--- src/rtl/sub_pkg.sv ---
// Shared types and sizing helpers for the bit-serial subtractor.
package sub_pkg;

    typedef enum logic [1:0] {
        IDLE = 2'd0,
        RUN  = 2'd1,
        DONE = 2'd2
    } state_t;

    // Bit count of a counter that has to reach w without wrapping.
    function automatic int unsigned cnt_width(input int unsigned w);
        return $unsigned($clog2(w + 1));
    endfunction

endpackage

--- src/rtl/fullsub.sv ---
// Gate-level 1-bit full subtractor: d = x - y - bi, with borrow-out bo.
module fullsub (
    input  wire x,
    input  wire y,
    input  wire bi,
    output wire d,
    output wire bo
);

    wire xy_c;
    wire nx_c;
    wire nxy_c;
    wire t1_c;
    wire t2_c;

    xor g_xy  (xy_c, x, y);
    xor g_d   (d, xy_c, bi);
    not g_nx  (nx_c, x);
    and g_t1  (t1_c, nx_c, y);
    not g_nxy (nxy_c, xy_c);
    and g_t2  (t2_c, nxy_c, bi);
    or  g_bo  (bo, t1_c, t2_c);

endmodule

--- src/rtl/serial_subtractor.sv ---
// Bit-serial subtractor: diff = a - b - bin, one bit per clock, LSB first,
// through a single full-subtractor cell with a registered borrow.
module serial_subtractor
    import sub_pkg::*;
#(
    parameter int unsigned WIDTH = 8
) (
    input  logic             clk,
    input  logic             rst_n,
    input  logic             start,
    input  logic [WIDTH-1:0] a,
    input  logic [WIDTH-1:0] b,
    input  logic             bin,
    output logic             busy,
    output logic             done,
    output logic [WIDTH-1:0] diff,
    output logic             bout,
    output logic             ovf
);

    localparam int unsigned CW = cnt_width(WIDTH);

    state_t           state_q, state_d;
    logic [CW-1:0]    cnt_q, cnt_d;
    logic [WIDTH-1:0] a_sh_q, a_sh_d;
    logic [WIDTH-1:0] b_sh_q, b_sh_d;
    logic [WIDTH-1:0] r_sh_q, r_sh_d;
    logic             brw_q, brw_d;
    logic             a_msb_q, a_msb_d;
    logic             b_msb_q, b_msb_d;
    logic             busy_q, busy_d;
    logic             done_q, done_d;
    logic [WIDTH-1:0] diff_q, diff_d;
    logic             bout_q, bout_d;
    logic             ovf_q, ovf_d;

    logic             d_c;
    logic             bo_c;
    logic [WIDTH-1:0] r_next_c;

    fullsub u_cell (
        .x  (a_sh_q[0]),
        .y  (b_sh_q[0]),
        .bi (brw_q),
        .d  (d_c),
        .bo (bo_c)
    );

    // New result bit enters at the MSB so the LSB-first stream lands in place.
    assign r_next_c = (r_sh_q >> 1) | (WIDTH'(d_c) << (WIDTH - 1));

    always_comb begin
        state_d = state_q;
        cnt_d   = cnt_q;
        a_sh_d  = a_sh_q;
        b_sh_d  = b_sh_q;
        r_sh_d  = r_sh_q;
        brw_d   = brw_q;
        a_msb_d = a_msb_q;
        b_msb_d = b_msb_q;
        diff_d  = diff_q;
        bout_d  = bout_q;
        ovf_d   = ovf_q;
        done_d  = 1'b0;

        case (state_q)
            IDLE: begin
                if (start) begin
                    a_sh_d  = a;
                    b_sh_d  = b;
                    brw_d   = bin;
                    cnt_d   = '0;
                    a_msb_d = a[WIDTH-1];
                    b_msb_d = b[WIDTH-1];
                    state_d = RUN;
                end
            end
            RUN: begin
                a_sh_d = a_sh_q >> 1;
                b_sh_d = b_sh_q >> 1;
                r_sh_d = r_next_c;
                brw_d  = bo_c;
                // Results are loaded on the edge into DONE so they are valid with done.
                if (cnt_q == CW'(WIDTH - 1)) begin
                    state_d = DONE;
                    diff_d  = r_next_c;
                    bout_d  = bo_c;
                    ovf_d   = (a_msb_q != b_msb_q) && (d_c != a_msb_q);
                    done_d  = 1'b1;
                end else begin
                    cnt_d = cnt_q + CW'(1);
                end
            end
            DONE: begin
                state_d = IDLE;
            end
            default: begin
                state_d = IDLE;
            end
        endcase

        busy_d = (state_d != IDLE);
    end

    always_ff @(posedge clk) begin
        if (!rst_n) begin
            state_q <= IDLE;
            cnt_q   <= '0;
            a_sh_q  <= '0;
            b_sh_q  <= '0;
            r_sh_q  <= '0;
            brw_q   <= 1'b0;
            a_msb_q <= 1'b0;
            b_msb_q <= 1'b0;
            busy_q  <= 1'b0;
            done_q  <= 1'b0;
            diff_q  <= '0;
            bout_q  <= 1'b0;
            ovf_q   <= 1'b0;
        end else begin
            state_q <= state_d;
            cnt_q   <= cnt_d;
            a_sh_q  <= a_sh_d;
            b_sh_q  <= b_sh_d;
            r_sh_q  <= r_sh_d;
            brw_q   <= brw_d;
            a_msb_q <= a_msb_d;
            b_msb_q <= b_msb_d;
            busy_q  <= busy_d;
            done_q  <= done_d;
            diff_q  <= diff_d;
            bout_q  <= bout_d;
            ovf_q   <= ovf_d;
        end
    end

    assign busy = busy_q;
    assign done = done_q;
    assign diff = diff_q;
    assign bout = bout_q;
    assign ovf  = ovf_q;

endmodule
--- config.mk ---
export PLATFORM = asap7
export DESIGN_NAME = serial_subtractor
export DESIGN_NICKNAME = d
export VERILOG_FILES = /design/src/rtl/sub_pkg.sv /design/src/rtl/fullsub.sv /design/src/rtl/serial_subtractor.sv
export SDC_FILE = /design/constraint.sdc
export NUM_CORES = 1
export LEC_CHECK = 0
export ABC_AREA = 1
export BUFFER_PORTS_ARGS = -buffer_cell BUFx4_ASAP7_75t_R
export CAP_MARGIN = 0
export CORE_ASPECT_RATIO = 0.9
export CORE_UTILIZATION = 45
export CORNER = BC
export CTS_BUF_LIST = BUFx16f_ASAP7_75t_R
export DETAILED_ROUTE_END_ITERATION = 10
export PLACE_DENSITY = 0.75
export SYNTH_ARGS = -nofsm -noshare
export SYNTH_HDL_FRONTEND = slang
export SYNTH_SLANG_ARGS = --single-unit
--- constraint.sdc ---
# times in ps, capacitances in fF
create_clock -name clk -period 220 [get_ports clk]
set_input_delay 22 -clock clk [delete_from_list [all_inputs] [get_ports clk]]
set_output_delay 22 -clock clk [all_outputs]
set_load 0.5 [all_outputs]
==> flow_results.org, run 1 <==
** Die
- Core area :: 65.73 sq um
- Starting density of the core :: 0.4698
- 32 I/O pins were placed.
- The die is 10.73 um wide.
- The die covers 105.8 sq um.
- Placement row count :: 28
- Overall die height :: 9.859 um

** GRT
- Number of global-route vias before repair :: 1811
- Grt M4 use :: 0.02347
- M2 is the most crowded layer.
- M2 track demand over resource in global routing :: 0.1276
- Global routing finished with a remaining overflow of 0.
- First-pass GRT wire length :: 767 um
- Tot GR Track Use :: 0.05624
- Global routing M3 resource utilization :: 0.09883
- Entering global routing, the biggest net connects 19 pins.

** Timing
- Final critical delay including setup and external delays :: 164.9 ps
- RSZ-0062 raised after global routing :: no
- Based on the critical path, the design can be clocked at up to 6063 MHz.
- In the final timing run, aggregate negative setup slack is 0 ps.
- The final count of pins violating max slew was 0.
- Setup violations remaining at the end of the flow were counted as 0.
- Setup slack closes at 55.08 ps.
- Share of the clock period used by the worst path after layout :: 0.7497
- Slew Limit Headroom :: 0.7552
- Worst-case clock skew :: 1.952 ps
- Total count of hold-check failures in the final report :: 0
- For the pin with the worst max-slew slack, the measured transition is 78.35 ps.

** Worst setup path
- Reg2Reg Depth :: 5
- Data required time at the worst endpoint :: 238 ps
- Of all nets on the critical path, the largest fanout is 12.
- Critical setup path kind :: reg -> reg
- The worst setup path is captured at a flip-flop.
- The worst setup path is launched from a flip-flop.
- Arrival time at the worst endpoint :: 183 ps

** Detailed routing
- For this run, the detailed router's first-pass iteration total came to 3.
- In the detailed route, the total length drawn on M3 is 201 um.
- Vias per cell :: 5.651
- Routed vias :: 1814
- Wire length on M2 :: 179 um
- Final routed DRC violation total :: 0
- The detailed router finished its first iteration with 19 violations.
- Detailed-route wire length per cell :: 1.355 um
- Total wire length :: 435 um
- The count of nets left with antenna violations once routing finished came out at 0.
- M4 Wirelength :: 28 um

** Clock network
- Once the clock tree was built, the setup fixing pass inserted 0 buffers.
- Worst-case clock buffer depth :: 2
- Counting every sink on the clock net gives 44.
- Clock latency on the worst-skew pair :: 32 ps
- The cell sitting at the root of the clock tree is a BUFx16f_ASAP7_75t_R.
- The number of clock buffers added by TritonCTS is 5.
- The clock tree synthesis step divided the H-tree into 2 levels.
- The number of hold buffers added after CTS was 0.
- Clk pin slew, worst setup/hold paths :: 9 ps
- TritonCTS built the clock tree.
- Number of instances resized during post-cts repair :: 0

** Power
- IR Drop Worst-Case VDD :: 6.535 mV
- For this design the ratio of total power to cell area is 20980 nW/um^2.
- Static leakage :: 0.02261 uW

** Synth
- Post-synthesis register bit count :: 44
- Dominant cell by count in the synthesized netlist :: DFFHQNx1_ASAP7_75t_R
- Synthesis produced a netlist whose cell count is 231.
- The share of the Yosys chip area taken by registers is 0.4155.
- The average instance in the mapped netlist occupies 0.1337 sq um.
- The number of nets handed over by synthesis was 252.
- The commonest cells after synthesis are DFFHQNx1_ASAP7_75t_R, NAND2x1_ASAP7_75t_R, INVx1_ASAP7_75t_R, AOI21x1_ASAP7_75t_R, OA21x2_ASAP7_75t_R.
- Most used DFF post-synth :: DFFHQNx1_ASAP7_75t_R
- After synthesis, the netlist uses 27 different library cells.
- Sorting the synthesized cells by area gives the leading types as DFFHQNx1_ASAP7_75t_R, AOI21x1_ASAP7_75t_R, NAND2x1_ASAP7_75t_R.
- Summed over all instances, the cell type with the most area after synthesis is DFFHQNx1_ASAP7_75t_R.
- The cell area that synthesis handed to floorplanning was 30.88 sq um.
- Area share of the largest cell type after synthesis :: 0.4155
- YS warnings :: 1
- After synthesis, the share of flip-flops with an asynchronous set or reset is 0.

** Placed design
- Number of port buffers :: 31
- Worst slack at placement :: 53.92 ps
- At the end of routability-driven placement, the weighted congestion stood at 0.5009.
- The HPWL after detailed placement is 317.5 um.

** Finish
- Of the cells placed in the final design, the portion with a size suffix greater than 1 is 0.2906.
- Compared with the post-synthesis result, the final layout area differs by 19.27%.
- Fill cell instance count of the final layout :: 342
- The final layout contains 286 nets.
- Antenna diode count :: 0
- Area taken by flip-flops and latches :: 12.83 sq um
- Area used by multi-input combinational logic :: 14.86 sq um

** Worst hold path
- Type of the tightest min-delay check :: in -> reg
- Min-Delay Path Depth :: 3

** Job
- Across the run, the number of max-cap violations was 0.

** Status
- Outcome :: finished, final reports clean
[per-layer routing]
metal  vias to the layer above  part of all wire
M7                           -                 0
M6                           0                 0
M5                           0             0.060
M4                          25             0.064
M3                          61              0.46
M2                         940              0.41
M1                         788                 -
[cell usage in the layout (no fill, tap or decap), types with 2 or more instances in the layout]
cell type,n
DFFHQNx1_ASAP7_75t_R,44
NAND2x1_ASAP7_75t_R,43
INVx1_ASAP7_75t_R,41
AOI21x1_ASAP7_75t_R,33
BUFx4_ASAP7_75t_R,31
OA21x2_ASAP7_75t_R,16
AOI22x1_ASAP7_75t_R,15
INVx2_ASAP7_75t_R,6
NOR2x1_ASAP7_75t_R,5
BUFx16f_ASAP7_75t_R,5
NAND2x2_ASAP7_75t_R,4
BUFx3_ASAP7_75t_R,4
NOR2x2_ASAP7_75t_R,2
AND2x2_ASAP7_75t_R,2
OAI21x1_ASAP7_75t_R,2
NAND3x1_ASAP7_75t_R,2
[critical path, stage by stage (launching register included)]
cell and delay [ps]:
DFFHQNx1_ASAP7_75t_R 53, INVx2_ASAP7_75t_R 14, NOR2x2_ASAP7_75t_R 22, NAND2x2_ASAP7_75t_R 37
NAND2x1_ASAP7_75t_R 13, AOI21x1_ASAP7_75t_R 10
[area by class of cell]
cell class / count / share of cell area
Tap cell: 56 / 0.04434
Clock inverter: 2 / 0.002771
Inverter: 46 / 0.05819
Sequential cell: 44 / 0.3484
Multi-Input combinational cell: 132 / 0.4034
Clock buffer: 5 / 0.04355
Timing Repair Buffer: 36 / 0.09937
[power by group]
part / switching [uW] / leakage, uW / internal, uW
clock: 114 / 0.00168 / 209
sequential: 7.14 / 0.00718 / 325
combinational: 69.9 / 0.0138 / 47.2
[flip-flops by register name, indices dropped and copies added, names as in the netlist]
register  cells
a_msb_q       1
a_sh_q        8
b_msb_q       1
b_sh_q        8
bout          1
brw_q         1
busy          1
cnt_q         4
diff          8
done          1
ovf           1
r_sh_q        7
state_q       2
[worst paths after layout]
check,to,slack (ps),startpoint
hold / removal,brw_q$_SDFFE_PN0P_,9,bin
setup / recovery,ovf$_SDFFE_PN0P_,55,state_q[1]$_SDFF_PN0_
setup reg to reg,ovf$_SDFFE_PN0P_,55,state_q[1]$_SDFF_PN0_
hold reg to reg,r_sh_q[1]$_SDFFE_PN0P_,48,r_sh_q[1]$_SDFFE_PN0P_
[cells by family after synthesis]
| logic type | after synthesis | share of synthesized area |
|---|---|---|
| AOI/OAI and AO/OA | 68 | 0.2635 |
| and+or+nand+nor | 62 | 0.2059 |
| buffers and inverters | 55 | 0.1034 |
| DFF | 44 | 0.4155 |
| xor gates and xnor gates | 1 | 0.005194 |
| adders and majority gates | 1 | 0.006610 |
[metrics by stage]
step | utilization | cells | hold slack [ps] | area, sq um | power (uW)
floorplan | - | 231 | 24.34 | 30.88 | 436.4
global placement | 0.5344 | 314 | 42.92 | 35.12 | 456.4
detailed placement | 0.5344 | 314 | 42.95 | 35.12 | 456.8
CTS | 0.5603 | 321 | 9.181 | 36.83 | 777.6
global route | 0.5603 | 321 | 8.970 | 36.83 | 793.0
finish | 0.5603 | 321 | 9.478 | 36.83 | 772.8
No activity file was read; power rests on OpenSTA's default activity.
==> run 2, diff against run 1 <==
==> constraint.sdc (replaced) <==
# times in ps, capacitances in fF
create_clock -name clk -period 160 [get_ports clk]
set_input_delay 16 -clock clk [delete_from_list [all_inputs] [get_ports clk]]
set_output_delay 16 -clock clk [all_outputs]
set_load 0.5 [all_outputs]
==> flow_results.org, run 2 (synthesis gave the netlist of run 1 again) <==
** Status
- The run finished with clean final reports.

** Timing
- The number of endpoints with negative hold slack in the final report is 0 (unchanged).
- PnR worst setup slack :: 2.550 ps (-52.53 ps)
- The final count of pins violating max slew is 0 (unchanged).
- The number of setup violations in the final report was 0 (unchanged).
- The fmax came to 6351 MHz (+4.7%).
- Worst Max-Slew Pin Slew :: 57.76 ps (-20.58 ps)
- Hold slack :: 2.207 ps (-7.272 ps)
- Share of the clock period used by the worst path after layout :: 0.9841 (+0.2344)
- The post-layout minimum cycle time came to 157.4 ps (-7.474 ps).
- Setup repair after global routing could not meet its margin everywhere.
- The clock skew was 2.940 ps (+0.9884 ps).
- The worst relative slew slack was 0.8195 (+0.06432).

** Clock network
- TritonCTS clock tree :: done
- The TritonCTS buffer count is 5 (unchanged).
- The insertion delay of the later-clocked pin in the worst-skew pair is 32 ps (about the same).
- Worst-case clock buffer depth :: 2 (unchanged)
- The number of clock sinks came to 44 (unchanged).
- Number of hold-repair buffers added at the cts stage :: 0 (unchanged)
- The H-tree depth came to 2 (unchanged).
- The root buffer cell chosen for the clock tree is BUFx16f_ASAP7_75t_R.
- The clock-pin slew on the worst setup and hold paths was 9 ps (about the same).

** Finish
- Final instance area :: 38.20 sq um (+3.7%)
- The count of placed standard cells in the final layout, fillers left out is 334 (+4.0%).
- The flip-flop and latch area was 12.85 sq um (+0.11%).
- The number of inserted diodes is 0 (unchanged).
- The area of combinational cells with multiple inputs came to 15.00 sq um (+0.98%).
- Fill cell instance count of the final layout :: 337 (-1.5%)
- From synthesis to final layout, the design area changed by 23.70%.
- Fraction of final layout cells sized beyond drive strength 1 :: 0.3381 (+0.04756)
- The layout net count was 298 (+4.2%).
- Leading cell types in the layout, fill and taps excluded :: NAND2x1_ASAP7_75t_R, DFFHQNx1_ASAP7_75t_R, INVx1_ASAP7_75t_R

** Detailed routing
- Detailed-route wire length per cell :: 1.416 um (+4.5%)
- Total wire length :: 473 um (+8.7%)
- The number of remaining DRC errors was 0 (unchanged).
- First-pass DRT Iterations :: 2 (-1)
- The iteration-0 DRC count of the detailed router was 28 (+9).
- The number of vias in the routed layout came to 1927 (+6.2%).
- Post-route ant nets :: 0 (unchanged)
- The via-per-instance ratio is 5.769 (+2.1%).

** Worst hold path
- Hold Path Sink :: a_sh_q[3]$_SDFFE_PN0P_
- Min-Delay Path Depth :: 3 (unchanged)
- In this run the worst hold path is classified as in -> reg.
- The startpoint identified for the worst hold timing path is a[3].

** Die
- The placeable core area came to 65.73 sq um (unchanged).
- The die footprint is 105.8 sq um (unchanged).
- The starting density of the core came to 0.4698 (unchanged).
- Overall die height :: 9.859 um (unchanged)
- The placement row count came to 28 (unchanged).
- Chip Width :: 10.73 um (unchanged)
- The number of ports placed on the die boundary came to 32 (unchanged).

** GRT
- Number of global-route vias before repair :: 1855 (+2.4%)
- The global-route total usage across every layer came to 0.05714 (+0.0008930).
- The maximum number of pins on one net before global-route repair came to 18 (-1).
- First-pass GRT wire length :: 784 um (+2.2%)
- Remaining global-route overflow :: 0 (unchanged)

** Placed design
- The global placer's final weighted congestion came to 0.5040 (+0.62%).
- The total half-perimeter wirelength after legalization and detailed placement was 340.3 um (+7.2%).
- The worst-case setup slack after placement was -0.5673 ps (-54.48 ps).
- Cell total after placement :: 322 (+2.5%)
- Number of port buffers :: 31 (unchanged)
- DP Area :: 36.00 sq um (+2.5%)

** Worst setup path
- Endpoint of the worst-slack reg-to-reg timing path :: ovf$_SDFFE_PN0P_
- The setup path with the least slack is of type reg -> reg.
- RR Startpoint :: brw_q$_SDFFE_PN0P_
- Reg2Reg Depth :: 7 (+2)
- The critical path arrival is 176 ps (-7 ps).
- Kind of end point of the critical path :: flip-flop
- STA classifies the critical path startpoint as a flip-flop.
- The worst path required time is 179 ps (-59 ps).
- The top fanout value on the critical path came to 2 (-10).
- The worst reg-to-reg setup slack was 3 ps (-53 ps).

** Power
- PwrDens :: 28530 nW/um^2 (+36%)
- Static leakage :: 0.02406 uW (+6.4%)
- Pwr Total :: 1090 uW (+41%)
- IR Drop Worst-Case VDD :: 9.258 mV (+42%)

** Job
- The max-cap violation count is 0 (unchanged).
[run 2: cell types whose count changed in the layout (fill, tap and decap cells not counted), moves of 2 or more]
cell                change
BUFx3_ASAP7_75t_R       +9
INVx1_ASAP7_75t_R       -3
BUFx6f_ASAP7_75t_R      +2
INVx2_ASAP7_75t_R       +2
INVx3_ASAP7_75t_R       +2
[run 2: area by class of cell]
| cell class | instances | area share |
|---|---|---|
| Inverter | 46 | 0.05725 |
| Sequential cell | 44 | 0.3363 |
| Timing Repair Buffer | 47 | 0.1240 |
| Tap cell | 56 | 0.04275 |
| Clock buffer | 5 | 0.04198 |
| Clock inverter | 3 | 0.004962 |
| Multi-Input combinational cell | 133 | 0.3927 |
[run 2: layer usage]
layer  GRT usage  up-vias  wire length, um
M3        0.1015       75              216
M1             -      814                -
M7             0        -                0
M6             0        0                0
M5       0.02332        0               23
M4       0.02426       25               32
M2        0.1334     1013              201
[run 2: worst max path at each step]
| stage | from | to | slack (ps) | cells after the start |
|---|---|---|---|---|
| global placement | b_sh_q[0]$_SDFFE_PN0P_ | ovf$_SDFFE_PN0P_ | 2 | 7 |
| CTS | brw_q$_SDFFE_PN0P_ | ovf$_SDFFE_PN0P_ | 0.2 | 7 |
| finish | brw_q$_SDFFE_PN0P_ | ovf$_SDFFE_PN0P_ | 3 | 7 |
| global route | brw_q$_SDFFE_PN0P_ | ovf$_SDFFE_PN0P_ | -5 | 7 |
| floorplan | b_sh_q[0]$_SDFFE_PN0P_ | ovf$_SDFFE_PN0P_ | -4 | 7 |
| detailed placement | b_sh_q[0]$_SDFFE_PN0P_ | ovf$_SDFFE_PN0P_ | -0.6 | 7 |
[run 2: worst max-delay path: stages (launching register included)]
cell and delay (ps):
DFFHQNx1_ASAP7_75t_R 37, INVx2_ASAP7_75t_R 11, FAx1_ASAP7_75t_R 40, INVx1_ASAP7_75t_R 19, NAND2x1_ASAP7_75t_R 9, OAI22x1_ASAP7_75t_R 10
NAND2x1_ASAP7_75t_R 9, AOI21x1_ASAP7_75t_R 9
[run 2: per-stage QoR]
step,utilization,setup TNS (ps)
final,0.5812,0
after global placement,0.5477,0
after floorplan,-,-4.226
after global routing,0.5812,-5.712
after detailed placement,0.5477,-0.5673
after CTS,0.5763,0
[run 2: where the power goes]
| group | internal (uW) | switching [uW] | total (uW) |
|---|---|---|---|
| clock | 291 | 169 | 460 |
| sequential | 446 | 9.38 | 456 |
| combinational | 73.3 | 101 | 174 |
| total | 811 | 279 | 1090 |
[run 2: what timing repair did]
action,4_1_cts,5_1_grt
cloned,0,1
gates resized for setup,0,1
setup endpoints to repair,1,11
setup buffers,1,3
pin swaps,1,3
